==> config.mk <==
export PLATFORM = ihp-sg13g2
export DESIGN_NAME = cpu_regfile
export DESIGN_NICKNAME = d
export VERILOG_FILES = /design/src/rtl/cpu_regfile.sv
export SDC_FILE = /design/constraint.sdc
export NUM_CORES = 1
export LEC_CHECK = 0
export ABC_CLOCK_PERIOD_IN_PS = 3300
export BUFFER_PORTS_ARGS = -buffer_cell sg13g2_buf_2
export CORE_MARGIN = 24
export CORE_UTILIZATION = 62
export DETAILED_ROUTE_END_ITERATION = 8
export GPL_ROUTABILITY_DRIVEN = 0
export PLACE_DENSITY = 0.89
export SETUP_SLACK_MARGIN = 0.05
export SYNTH_ARGS = -nofsm -noshare
export SYNTH_HDL_FRONTEND = slang
export SYNTH_SLANG_ARGS = --single-unit
==> constraint.sdc <==
create_clock -name clk -period 3.3 [get_ports clk]
set_input_delay 0.33 -clock clk [delete_from_list [all_inputs] [get_ports clk]]
set_output_delay 0.33 -clock clk [all_outputs]
set_load 0.01 [all_outputs]
==> src/rtl/cpu_regfile.sv <==
// cpu_regfile: SM83 register file (A, F, B, C, D, E, H, L, SP, PC, WZ).
//
// Ports
//   clk, reset            core clock, asynchronous active-high reset
//   rd_a_sel / rd_a       byte read port A (ALU operand A), combinational
//   rd_b_sel / rd_b       byte read port B (ALU operand B), combinational
//   wr_en/wr_sel/wr_data  byte write port
//   flag_wr_en/flag_in    flag load, {Z,N,H,C} with bit0 = C
//   flag_out              current flags, same order as flag_in
//   pair_sel/pair_op      16-bit pair port: none/inc/dec/load
//   pair_load/pair_out    pair load data / current (pre-update) pair value
//   pc_out                current PC
//
// Byte index: 0 B, 1 C, 2 D, 3 E, 4 H, 5 L, 6 F, 7 A, 8 SPH, 9 SPL,
//             10 PCH, 11 PCL, 12 W, 13 Z, 14-15 unused (read 00).
// Pair index: 0 BC, 1 DE, 2 HL, 3 SP, 4 PC, 5 WZ, 6 AF, 7 none.
//
// Build option: define CPU_REGFILE_BOOT_STATE_EN to reset into the DMG
// post-boot-ROM register state instead of all zeros.
module cpu_regfile (
    input  logic        clk,
    input  logic        reset,
    input  logic [3:0]  rd_a_sel,
    output logic [7:0]  rd_a,
    input  logic [3:0]  rd_b_sel,
    output logic [7:0]  rd_b,
    input  logic        wr_en,
    input  logic [3:0]  wr_sel,
    input  logic [7:0]  wr_data,
    input  logic        flag_wr_en,
    input  logic [3:0]  flag_in,
    output logic [3:0]  flag_out,
    input  logic [2:0]  pair_sel,
    input  logic [1:0]  pair_op,
    input  logic [15:0] pair_load,
    output logic [15:0] pair_out,
    output logic [15:0] pc_out
);

    localparam int unsigned NUM_BYTES = 14;
    localparam logic [3:0]  IDX_LIMIT = 4'(NUM_BYTES);

    localparam logic [3:0] IDX_B   = 4'd0;
    localparam logic [3:0] IDX_C   = 4'd1;
    localparam logic [3:0] IDX_D   = 4'd2;
    localparam logic [3:0] IDX_E   = 4'd3;
    localparam logic [3:0] IDX_H   = 4'd4;
    localparam logic [3:0] IDX_L   = 4'd5;
    localparam logic [3:0] IDX_F   = 4'd6;
    localparam logic [3:0] IDX_A   = 4'd7;
    localparam logic [3:0] IDX_SPH = 4'd8;
    localparam logic [3:0] IDX_SPL = 4'd9;
    localparam logic [3:0] IDX_PCH = 4'd10;
    localparam logic [3:0] IDX_PCL = 4'd11;
    localparam logic [3:0] IDX_W   = 4'd12;
    localparam logic [3:0] IDX_Z   = 4'd13;

    localparam logic [2:0] PAIR_BC = 3'd0;
    localparam logic [2:0] PAIR_DE = 3'd1;
    localparam logic [2:0] PAIR_HL = 3'd2;
    localparam logic [2:0] PAIR_SP = 3'd3;
    localparam logic [2:0] PAIR_PC = 3'd4;
    localparam logic [2:0] PAIR_WZ = 3'd5;
    localparam logic [2:0] PAIR_AF = 3'd6;

    localparam logic [1:0] OP_NONE = 2'd0;
    localparam logic [1:0] OP_INC  = 2'd1;
    localparam logic [1:0] OP_DEC  = 2'd2;
    localparam logic [1:0] OP_LOAD = 2'd3;

    // Reset image, index 13 (Z) leftmost down to index 0 (B).
`ifdef CPU_REGFILE_BOOT_STATE_EN
    localparam logic [NUM_BYTES-1:0][7:0] RESET_REGS = {
        8'h00, 8'h00,          // Z, W
        8'h00, 8'h01,          // PCL, PCH
        8'hFE, 8'hFF,          // SPL, SPH
        8'h01, 8'hB0,          // A, F
        8'h4D, 8'h01,          // L, H
        8'hD8, 8'h00,          // E, D
        8'h13, 8'h00           // C, B
    };
`else
    localparam logic [NUM_BYTES-1:0][7:0] RESET_REGS = '0;
`endif

    logic [NUM_BYTES-1:0][7:0] regs_q;
    logic [NUM_BYTES-1:0][7:0] regs_d;

    logic        pair_valid;
    logic [3:0]  pair_hi;
    logic [3:0]  pair_lo;
    logic [15:0] pair_cur;
    logic [15:0] pair_nxt;
    logic        pair_wr;

    function automatic logic [7:0] read_byte(input logic [NUM_BYTES-1:0][7:0] r,
                                             input logic [3:0] sel);
        return (sel < IDX_LIMIT) ? r[sel] : 8'h00;
    endfunction

    // Read ports: straight from registered state, no bypass.
    assign rd_a     = read_byte(regs_q, rd_a_sel);
    assign rd_b     = read_byte(regs_q, rd_b_sel);
    assign flag_out = regs_q[IDX_F][7:4];
    assign pc_out   = {regs_q[IDX_PCH], regs_q[IDX_PCL]};
    assign pair_out = pair_cur;

    // Pair select decode to high/low byte indices.
    always_comb begin
        pair_valid = 1'b1;
        pair_hi    = IDX_B;
        pair_lo    = IDX_C;
        case (pair_sel)
            PAIR_BC: begin pair_hi = IDX_B;   pair_lo = IDX_C;   end
            PAIR_DE: begin pair_hi = IDX_D;   pair_lo = IDX_E;   end
            PAIR_HL: begin pair_hi = IDX_H;   pair_lo = IDX_L;   end
            PAIR_SP: begin pair_hi = IDX_SPH; pair_lo = IDX_SPL; end
            PAIR_PC: begin pair_hi = IDX_PCH; pair_lo = IDX_PCL; end
            PAIR_WZ: begin pair_hi = IDX_W;   pair_lo = IDX_Z;   end
            PAIR_AF: begin pair_hi = IDX_A;   pair_lo = IDX_F;   end
            default: pair_valid = 1'b0;
        endcase
    end

    assign pair_cur = pair_valid ? {regs_q[pair_hi], regs_q[pair_lo]} : 16'h0000;

    // Pair arithmetic wraps modulo 2^16; AF only accepts loads.
    always_comb begin
        pair_nxt = pair_cur;
        case (pair_op)
            OP_INC:  pair_nxt = pair_cur + 16'd1;
            OP_DEC:  pair_nxt = pair_cur - 16'd1;
            OP_LOAD: pair_nxt = pair_load;
            default: pair_nxt = pair_cur;
        endcase
    end

    assign pair_wr = pair_valid && (pair_op != OP_NONE) &&
                     !((pair_sel == PAIR_AF) && (pair_op != OP_LOAD));

    // Next state: later assignments win, giving pair > flags > byte write.
    always_comb begin
        regs_d = regs_q;
        if (wr_en && (wr_sel < IDX_LIMIT)) begin
            regs_d[wr_sel] = wr_data;
        end
        if (flag_wr_en) begin
            regs_d[IDX_F][7:4] = flag_in;
        end
        if (pair_wr) begin
            regs_d[pair_hi] = pair_nxt[15:8];
            regs_d[pair_lo] = pair_nxt[7:0];
        end
        regs_d[IDX_F][3:0] = 4'h0;
    end

    // State register.
    always_ff @(posedge clk or posedge reset) begin
        if (reset) begin
            regs_q <= RESET_REGS;
        end else begin
            regs_q <= regs_d;
        end
    end

endmodule

* Yosys cells after proc, flatten, opt, wreduce, memory -nomap -nowiden
Cells that the tools add are included. W data, S select, Z words.
Word-level totals: register bits 108, latch bits 0, RAM bits 0, memory bits (read-only) 0, bits of input ports 49, output and inout port bits 52, word-level logic and storage cells 75, memories kept 0
Operators by class: add/sub/neg operators 2, $mul 0, div/mod/pow operators 0, magnitude comparators 11, equality and inequality tests 10, shift operators 0, mux-type cells 27, bitwise logic cells 0, reductions and logical operators 11
Operators with widths (count):
- $bwmux W112 | 3
- $mux W112 | 2
- $bmux W8 S4 | 4
- $demux W8 S4 | 3
- $mux W8 | 9
- $pmux W16 S3 | 1
- $pmux W4 S6 | 2
- $lt A4 B5 Y1 const B | 5
- $add A16 B1 Y16 const B | 1
- $mux W16 | 1
- $sub A16 B1 Y16 const B | 1
- $ge A4 B1 Y1 const B | 3
- $lt A4 B4 Y1 const B | 3
- $eq A3 B3 Y1 const B | 3
- $logic_and A1 B1 Y1 | 7
- $reduce_or A7 Y1 | 1
- $eq A3 B2 Y1 const B | 2
- $eq A2 B2 Y1 const B | 2
- $mux W4 | 1
- $eq A3 B1 Y1 const B | 1
- $logic_not A3 Y1 | 1
- $eq A2 B1 Y1 const B | 1
- $ne A2 B2 Y1 const B | 1
- $reduce_bool A2 Y1 | 1
- other kinds (2) | 2

* Logic depth before layout (Yosys ltp)
Gate-level depths: netlist of run 1.
depth in word-level cells 10, mapped depth 17, mapped depth without buffers 11

* Least setup slack after synthesis of run 1
No wires, ideal clock.
path kind input-to-reg, start input pair_sel[0], end register regs_q[5] (netlist bit), setup time 0.118 ns, arrival 2.051 ns, data required time 3.182 ns, slack 1.131 ns, stages on the path 14, path buffers 4, cells stage by stage buf_8 > buf_16 > buf_8 > nor2_1 > a221oi_1 > a21o_1 > buf_4 > inv_4 > nor3_2 > a21oi_1 > o21ai_1 > mux2_1 > nor4_2 > mux2_1
On the way: longest elaborated chain between the ends 10, elaborated cells on any way between the ends 36, classes of those cells add/sub: 2; order compare: 4; eq/ne: 6; mux: 16; reduce/logical: 8
Ends and longest elaborated chain:
- start: declaration | line 33 | input logic [2:0] pair_sel,
- $eq A3 B3 Y1, or another cell as far along | line 113 | case (pair_sel)
- $pmux W4 S6 | line 113
- $bmux W8 S4 | line 125 | assign pair_cur = pair_valid ? {regs_q[pair_hi], regs_q[pair_lo]} : 16'h0000;
- $mux W8 (not written as such) | line 125
- $mux W16 * | line 125
- via pair_out[4] | line 36 | output logic [15:0] pair_out,
- $sub A16 B1 Y16 / $add A16 B1 Y16 (equally long branches) | line 132, 131
- $pmux W16 S3 * | line 130 | case (pair_op)
- $bwmux W112 | line 151 | regs_d[pair_hi] = pair_nxt[15:8];
- $bwmux W112 * | line 152 | regs_d[pair_lo] = pair_nxt[7:0];
- $mux W112 * | line 150 | if (pair_wr) begin
- end signal: assignment | line 162 | regs_q <= regs_d;
- end: declaration | line 86 | logic [NUM_BYTES-1:0][7:0] regs_q;
The timed path passes the listed nets; every way through them passes the cells marked *. The select of a mux whose other input is x is not followed.

* Worst setup path after layout of run 1
start input pair_sel[2], end register regs_q[20] (netlist bit)
On the way: longest elaborated chain between the ends 10, elaborated cells on any way between the ends 36, classes of those cells add/sub: 2; order compare: 4; eq/ne: 6; mux: 16; reduce/logical: 8
Ends and longest elaborated chain (line):
- $eq A3 B3 Y1, or another cell as far along | 113, 139
- $pmux W4 S6 | 113
- $bmux W8 S4 | 125
- $mux W8 (not written as such) | 125
- $mux W16 | 125
- $sub A16 B1 Y16 / $add A16 B1 Y16 (equally long branches) | 132, 131
- $pmux W16 S3 | 130
- $bwmux W112 | 151
- $bwmux W112 | 152
- $mux W112 * | 150
Mark *: on every way between the ends. The rest lies on a longest branch, timed or not. The select of a mux whose other input is x is not followed.

==> impl_metrics.tcl, run 1 <==
set metrics [dict create \
    status "finished with violations" \
    failed_checks "fanout limit" \
    cts_tree "built" \
    grt_start_max_net_pins 17 \
    dpl_cell_area_mm2 0.0187 \
    postCtsSetupRepairBufs 0 \
    rows 44 \
    ys.flop_type "dfrbpq_1" \
    drtIter0Drc 1111 \
    setup_viol 0 \
    die_h_um 219 \
    clkLatencyLatePin_ns 0.30 \
    ctsHoldBuffers 0 \
    n_antenna_cell 0 \
    slew_headroom 0.590 \
    rsz0062_at_grt "false" \
    startpoint_type "input pin" \
    start_util 0.639 \
    cts_buffer_depth 2 \
    skew_ns 0.00660 \
    syn_avg_cell_area_um2 14.9 \
    first_pass_iters 5 \
    grt-ovfl-total 0 \
    ys_warn_count 1 \
    critical_path_required_ns 3.48 \
    cts-root-buf "buf_8" \
    final_cell_area_mm2 0.0195 \
    timing.final.ws_setup_ns 0.419 \
    fmax_ghz 0.347 \
    cp-end-kind "flip-flop" \
    layout_commonest_cell "mux2_1" \
    clkSinkCount 108 \
    crit_slowest_cell "a221oi_1" \
    postRouteAntennaNets 0 \
    dieArea_mm2 0.0481 \
    preCtsSetupSlack_ns 0.290 \
    mostFrequentLayoutCells "mux2_1, buf_1, nor2_1" \
    place.port_buffers 100 \
    core_area_mm2 0.0285 \
    ys_ff_latch 108 \
    slew_violations 0 \
    timing.setup.tns_ns 0 \
    synthCells 1222 \
    dp_hpwl_um 37900 \
    max_stage_delay_ns 0.38 \
    vdd_drop_max_mv 3.82 \
    synth_area_mm2 0.0182 \
    cp_max_fo 8 \
    syn_to_final_growth_pct 7.02 \
    routedWlPerCell_um 36.8 \
    cts.clk_slew.worst_paths_ns 0.03 \
    drc 0 \
    grt_pass1_vias 9606 \
    io_pins 101 \
    maxCapViolations 0 \
    drv_fanout 1 \
    whs_ns 0.194 \
    fin_crit_sh 0.873 \
    synth.distinct_cells 39 \
    hold_violations 0 \
    min_path_type "input pin to flip-flop" \
    tightest_slew_ns 1.03 \
    fin_crit_ns 2.88 \
    final_cells 1327 \
    vias 10334 \
    tap_cells 0 \
    avgViaCountPerCell 7.79 \
    place_inst 1306 \
    ctsResizeCount 0 \
    synth.net_count 1271 \
    wirelength_um 48900 \
    antenna_found_initial 0 \
    critPathKind "input pin to flip-flop" \
    grt_use_total 0.131 \
    grt_first_pass_wirelength_um 72400 \
    numCtsBuffers 17 \
    yosysSeqAreaShare 0.291 \
    leakage_nw 695 \
    critical_path.most_common_cell "buf_1" \
    ctsHtreeMaxLevel 4 \
    power_density_mw_per_mm2 272 \
    worst_ep_arrival_time_ns 3.06 \
    die_w_um 219 \
    crit_chain "buf_2 -> buf_1 -> buf_1 -> nor2b_1 -> o21ai_1 -> a221oi_1 -> nor2_1 -> buf_1 -> nor4_2 -> a21oi_1 -> nor2b_1 -> and3_1 -> nor4_2 -> mux2_1" \
    num-nets-final 1374 \
    drive_above_1_share 0.112 \
]
-- cell type report --
type                            count  area, um^2
Timing Repair Buffer              236        1910
Sequential cell                   108        5290
Fill cell                        1333        9020
Multi-Input combinational cell    922       11300
Clock inverter                      4        21.8
Clock buffer                       17         749
Inverter                           40         247
-- path summary, 6_finish.rpt --
kind	from	to	slack [ns]	depth (start not counted)
max	pair_sel[2]	regs_q[20]$_DFF_PP0_	0.42	14
min	pair_load[13]	regs_q[61]$_DFF_PP0_	0.19	3
max reg2reg	pc_out[3]$_DFF_PP0_	regs_q[13]$_DFF_PP0_	0.64	10
min reg2reg	regs_q[43]$_DFF_PP0_	regs_q[43]$_DFF_PP0_	0.43	2
max in group asynchronous	reset	regs_q[78]$_DFF_PP0_	2.11	5
min in group asynchronous	reset	regs_q[40]$_DFF_PP0_	0.45	2
-- state kept, by name (all words and copies together) (netlist names) --
register and flops:
flag_out 4, regs_q 88, pc_out 16
-- critical path, delay by kind of cell --
| kind | cells | cell delay, ns |
|---|---|---|
| AO/OA/AOI/OAI | 3 | 0.59 |
| AND/OR/NAND/NOR | 6 | 1.20 |
| multiplexers | 1 | 0.20 |
| buffers and inverters | 4 | 0.72 |
-- stage by stage --
| stage | util | power, mW |
|---|---|---|
| after floorplan | - | 3.62 |
| after global placement | 0.657 | 4.03 |
| after detailed placement | 0.657 | 4.10 |
| after CTS | 0.684 | 5.24 |
| after global routing | 0.684 | 5.48 |
| final | 0.684 | 5.29 |
-- where the power goes --
part           switching [mW]  internal, mW  total (mW)
clock                   0.392         0.730        1.12
sequential              0.324          2.23        2.55
combinational           0.832         0.785        1.62
total                    1.55          3.74        5.29
-- layer usage --
layer	global-route usage	share of wire	wire (um)
Metal2	0.312	0.44	21600
Metal3	0.212	0.45	22100
Metal4	0.00943	0.095	4620
Metal5	0.00311	0.011	555
-- synthesized netlist by cell type, types with 4 or more instances --
cell	instances	area share
a21o_1	10	0.0070
a21oi_1	94	0.047
a221oi_1	28	0.022
a22oi_1	35	0.021
and2_1	10	0.0050
and3_1	7	0.0049
buf_1	113	0.045
buf_2	16	0.0080
buf_4	14	0.011
buf_8	8	0.010
dfrbpq_1	108	0.29
inv_1	32	0.0096
inv_2	4	0.0016
inv_4	4	0.0024
mux2_1	168	0.17
mux4_1	40	0.084
nand2_1	103	0.041
nand2b_1	32	0.016
nand3_1	35	0.017
nand3b_1	13	0.0091
nand4_1	12	0.0072
nor2_1	116	0.046
nor2_2	5	0.0030
nor2b_1	27	0.013
nor3_1	29	0.014
nor3_2	5	0.0045
nor4_1	10	0.0060
nor4_2	5	0.0060
o21ai_1	102	0.051
or2_1	9	0.0045
or3_1	5	0.0035
xnor2_1	12	0.0096
-- cells by family (layout without fill, tap and decap cells) --
logic type             Yosys count  in the layout  share of synthesized area
AO/OA/AOI/OAI                  270            270                      0.149
XOR/XNOR                        14             14                     0.0112
buffers and inverters          192            297                     0.0906
flip-flops                     108            108                      0.291
multiplexers                   209            209                      0.252
AND/OR/NAND/NOR                429            429                      0.207
No activity file was read; power rests on OpenSTA's default activity.
==> run 2: changes to the inputs <==
==> constraint.sdc (replaced) <==
create_clock -name clk -period 3.3 [get_ports clk]
set_input_delay 0 -clock clk [delete_from_list [all_inputs] [get_ports clk]]
set_output_delay 0 -clock clk [all_outputs]
set_load 0.01 [all_outputs]
==> impl_metrics.tcl, run 2 (synthesized netlist as in run 1, its figures left out) <==
set metrics [dict create \
    fin_crit_sh 0.796 \
    fmax_ghz 0.381 \
    fin_crit_ns 2.63 \
    avgViaCountPerCell 7.84 \
    final_core_util 0.693 \
    power_density_mw_per_mm2 269 \
    maxCapViolations 0 \
    cp_max_fo 7 \
    dr_wl_metal3_um 22500 \
    min_path_type "input pin to asynchronous set/reset pin" \
    cts_buffer_depth 2 \
    dieArea_mm2 0.0481 \
    numCtsBuffers 17 \
    place.port_buffers 100 \
    pwr-share-clk 0.212 \
    multi_input_area_mm2 0.0113 \
    clkLatencyLatePin_ns 0.32 \
    comb_power_share 0.306 \
    leakage_nw 686 \
    start_util 0.639 \
    grt_pass1_vias 9869 \
    drv_fanout 1 \
    p_total_mw 5.32 \
    fillCellCount 1301 \
    crit_slowest_cell "nand4_1" \
    status "finished with violations" \
    vias 10508 \
    dp_hpwl_um 38800 \
    die_w_um 219 \
    cp_num_buf_inv 1 \
    routedWlPerCell_um 36.7 \
    drive_above_1_share 0.107 \
    core_area_mm2 0.0285 \
    place_inst 1300 \
    wl_metal2_um 21000 \
    rsz0062_at_grt "false" \
    grt_use_total 0.133 \
    clkSinkCount 108 \
    ctsHtreeMaxLevel 4 \
    critical_path_required_ns 3.45 \
    worst_ep_arrival_time_ns 2.77 \
    cts.clk_slew.worst_paths_ns 0.03 \
    slew_violations 0 \
    tap_cells 0 \
    layout_commonest_cell "mux2_1" \
    critical_path.most_common_cell "o21ai_1" \
    failed_checks "fanout limit" \
    rows 44 \
    skew_ns 0.0274 \
    crit_chain "nor2_1 -> o21ai_1 -> nand4_1 -> inv_1 -> nand3_1 -> nor3_2 -> a22oi_1 -> o21ai_1 -> mux2_1 -> nand4_1 -> o21ai_1" \
    n_antenna_cell 0 \
    first_pass_iters 5 \
    drc 0 \
    slew_headroom 0.550 \
    regMostFlops "regs_q" \
    final_cells 1341 \
    num-nets-final 1388 \
    final-seq-area_mm2 0.00529 \
    startpoint_type "flip-flop" \
    ctsResizeCount 0 \
    grt_first_pass_wirelength_um 73400 \
    cts_tree "built" \
    p_sw_mw 1.56 \
    io_pins 101 \
    swShare 0.294 \
    cp-end-kind "flip-flop" \
    tightest_slew_ns 1.13 \
    critPathKind "flip-flop to flip-flop" \
    max_stage_delay_ns 0.45 \
    crit_family "simple AND/OR/NAND/NOR gates" \
    p_seq_frac 0.481 \
    cts-root-buf "buf_8" \
    timing.setup.tns_ns 0 \
    vdd_drop_max_mv 3.43 \
    setup_viol 0 \
    ctsHoldBuffers 16 \
    mostFrequentLayoutCells "mux2_1, buf_1, nor2_1" \
    drtIter0Drc 1123 \
    grt_start_max_net_pins 17 \
    largest_reg_flops 88 \
    syn_to_final_growth_pct 8.49 \
    die_h_um 219 \
    postRouteAntennaNets 0 \
    postCtsSetupRepairBufs 0 \
    wirelength_um 49300 \
    intPower_mw 3.76 \
    wl_metal4_um 5420 \
    hold_violations 0 \
    grt-ovfl-total 0 \
    antenna_found_initial 0 \
]
[run 2: path summary, 6_finish.rpt]
| check | to | cells past startpoint | startpoint | slack [ns] |
|---|---|---|---|---|
| worst max-delay path | regs_q[2]$_DFF_PP0_ | 11 | pc_out[2]$_DFF_PP0_ | 0.67 |
| worst min-delay path | regs_q[32]$_DFF_PP0_ | 2 | reset | 0.02 |
| worst max register to register | regs_q[2]$_DFF_PP0_ | 11 | pc_out[2]$_DFF_PP0_ | 0.67 |
| worst min register to register | regs_q[38]$_DFF_PP0_ | 2 | regs_q[38]$_DFF_PP0_ | 0.43 |
| max in group asynchronous | pc_out[10]$_DFF_PP0_ | 6 | reset | 2.26 |
| min in group clk | regs_q[106]$_DFF_PP0_ | 4 | wr_data[2] | 0.04 |
[run 2: power groups by stage]
stage	Clock, mW	Sequential (mW)	Combinational, mW
global route	1.17	2.58	1.75
finish	1.13	2.56	1.63
floorplan	0	2.40	1.22
CTS	1.12	2.54	1.60
detailed placement	0	2.56	1.56
global placement	0	2.54	1.50
[run 2: worst register-to-register path, stage delays in order, from the launching register on]
cell and delay (ns):
dfrbpq_1 0.26, nor2_1 0.08, o21ai_1 0.10, nand4_1 0.45, inv_1 0.22, nand3_1 0.18, nor3_2 0.13, a22oi_1 0.17
o21ai_1 0.21, mux2_1 0.15, nand4_1 0.35, o21ai_1 0.17
[run 2: layout make-up]
type	count	share of cell area
Timing Repair Buffer	250	0.110
Clock inverter	4	0.00110
Sequential cell	108	0.268
Clock buffer	17	0.0379
Multi-Input combinational cell	922	0.570
Inverter	40	0.0125
[run 2: routing by layer]
metal | vias to the layer above | share of wire | GRT usage
Metal1 | 4701 | - | -
Metal5 | - | 0.0074 | 0.00174
Metal2 | 4873 | 0.43 | 0.314
Metal3 | 886 | 0.46 | 0.217
Metal4 | 48 | 0.11 | 0.0112
[run 2: per-stage QoR]
stage | hold WS [ns] | area (um^2) | setup WS, ns
2_1_floorplan | 0.0956 | 18200 | 1.24
3_3_place_gp | 0.175 | 18700 | 0.713
3_5_place_dp | 0.178 | 18700 | 0.639
4_1_cts | 0.00563 | 19700 | 0.731
5_1_grt | 0.00358 | 19800 | 0.497
6_report | 0.0235 | 19800 | 0.674
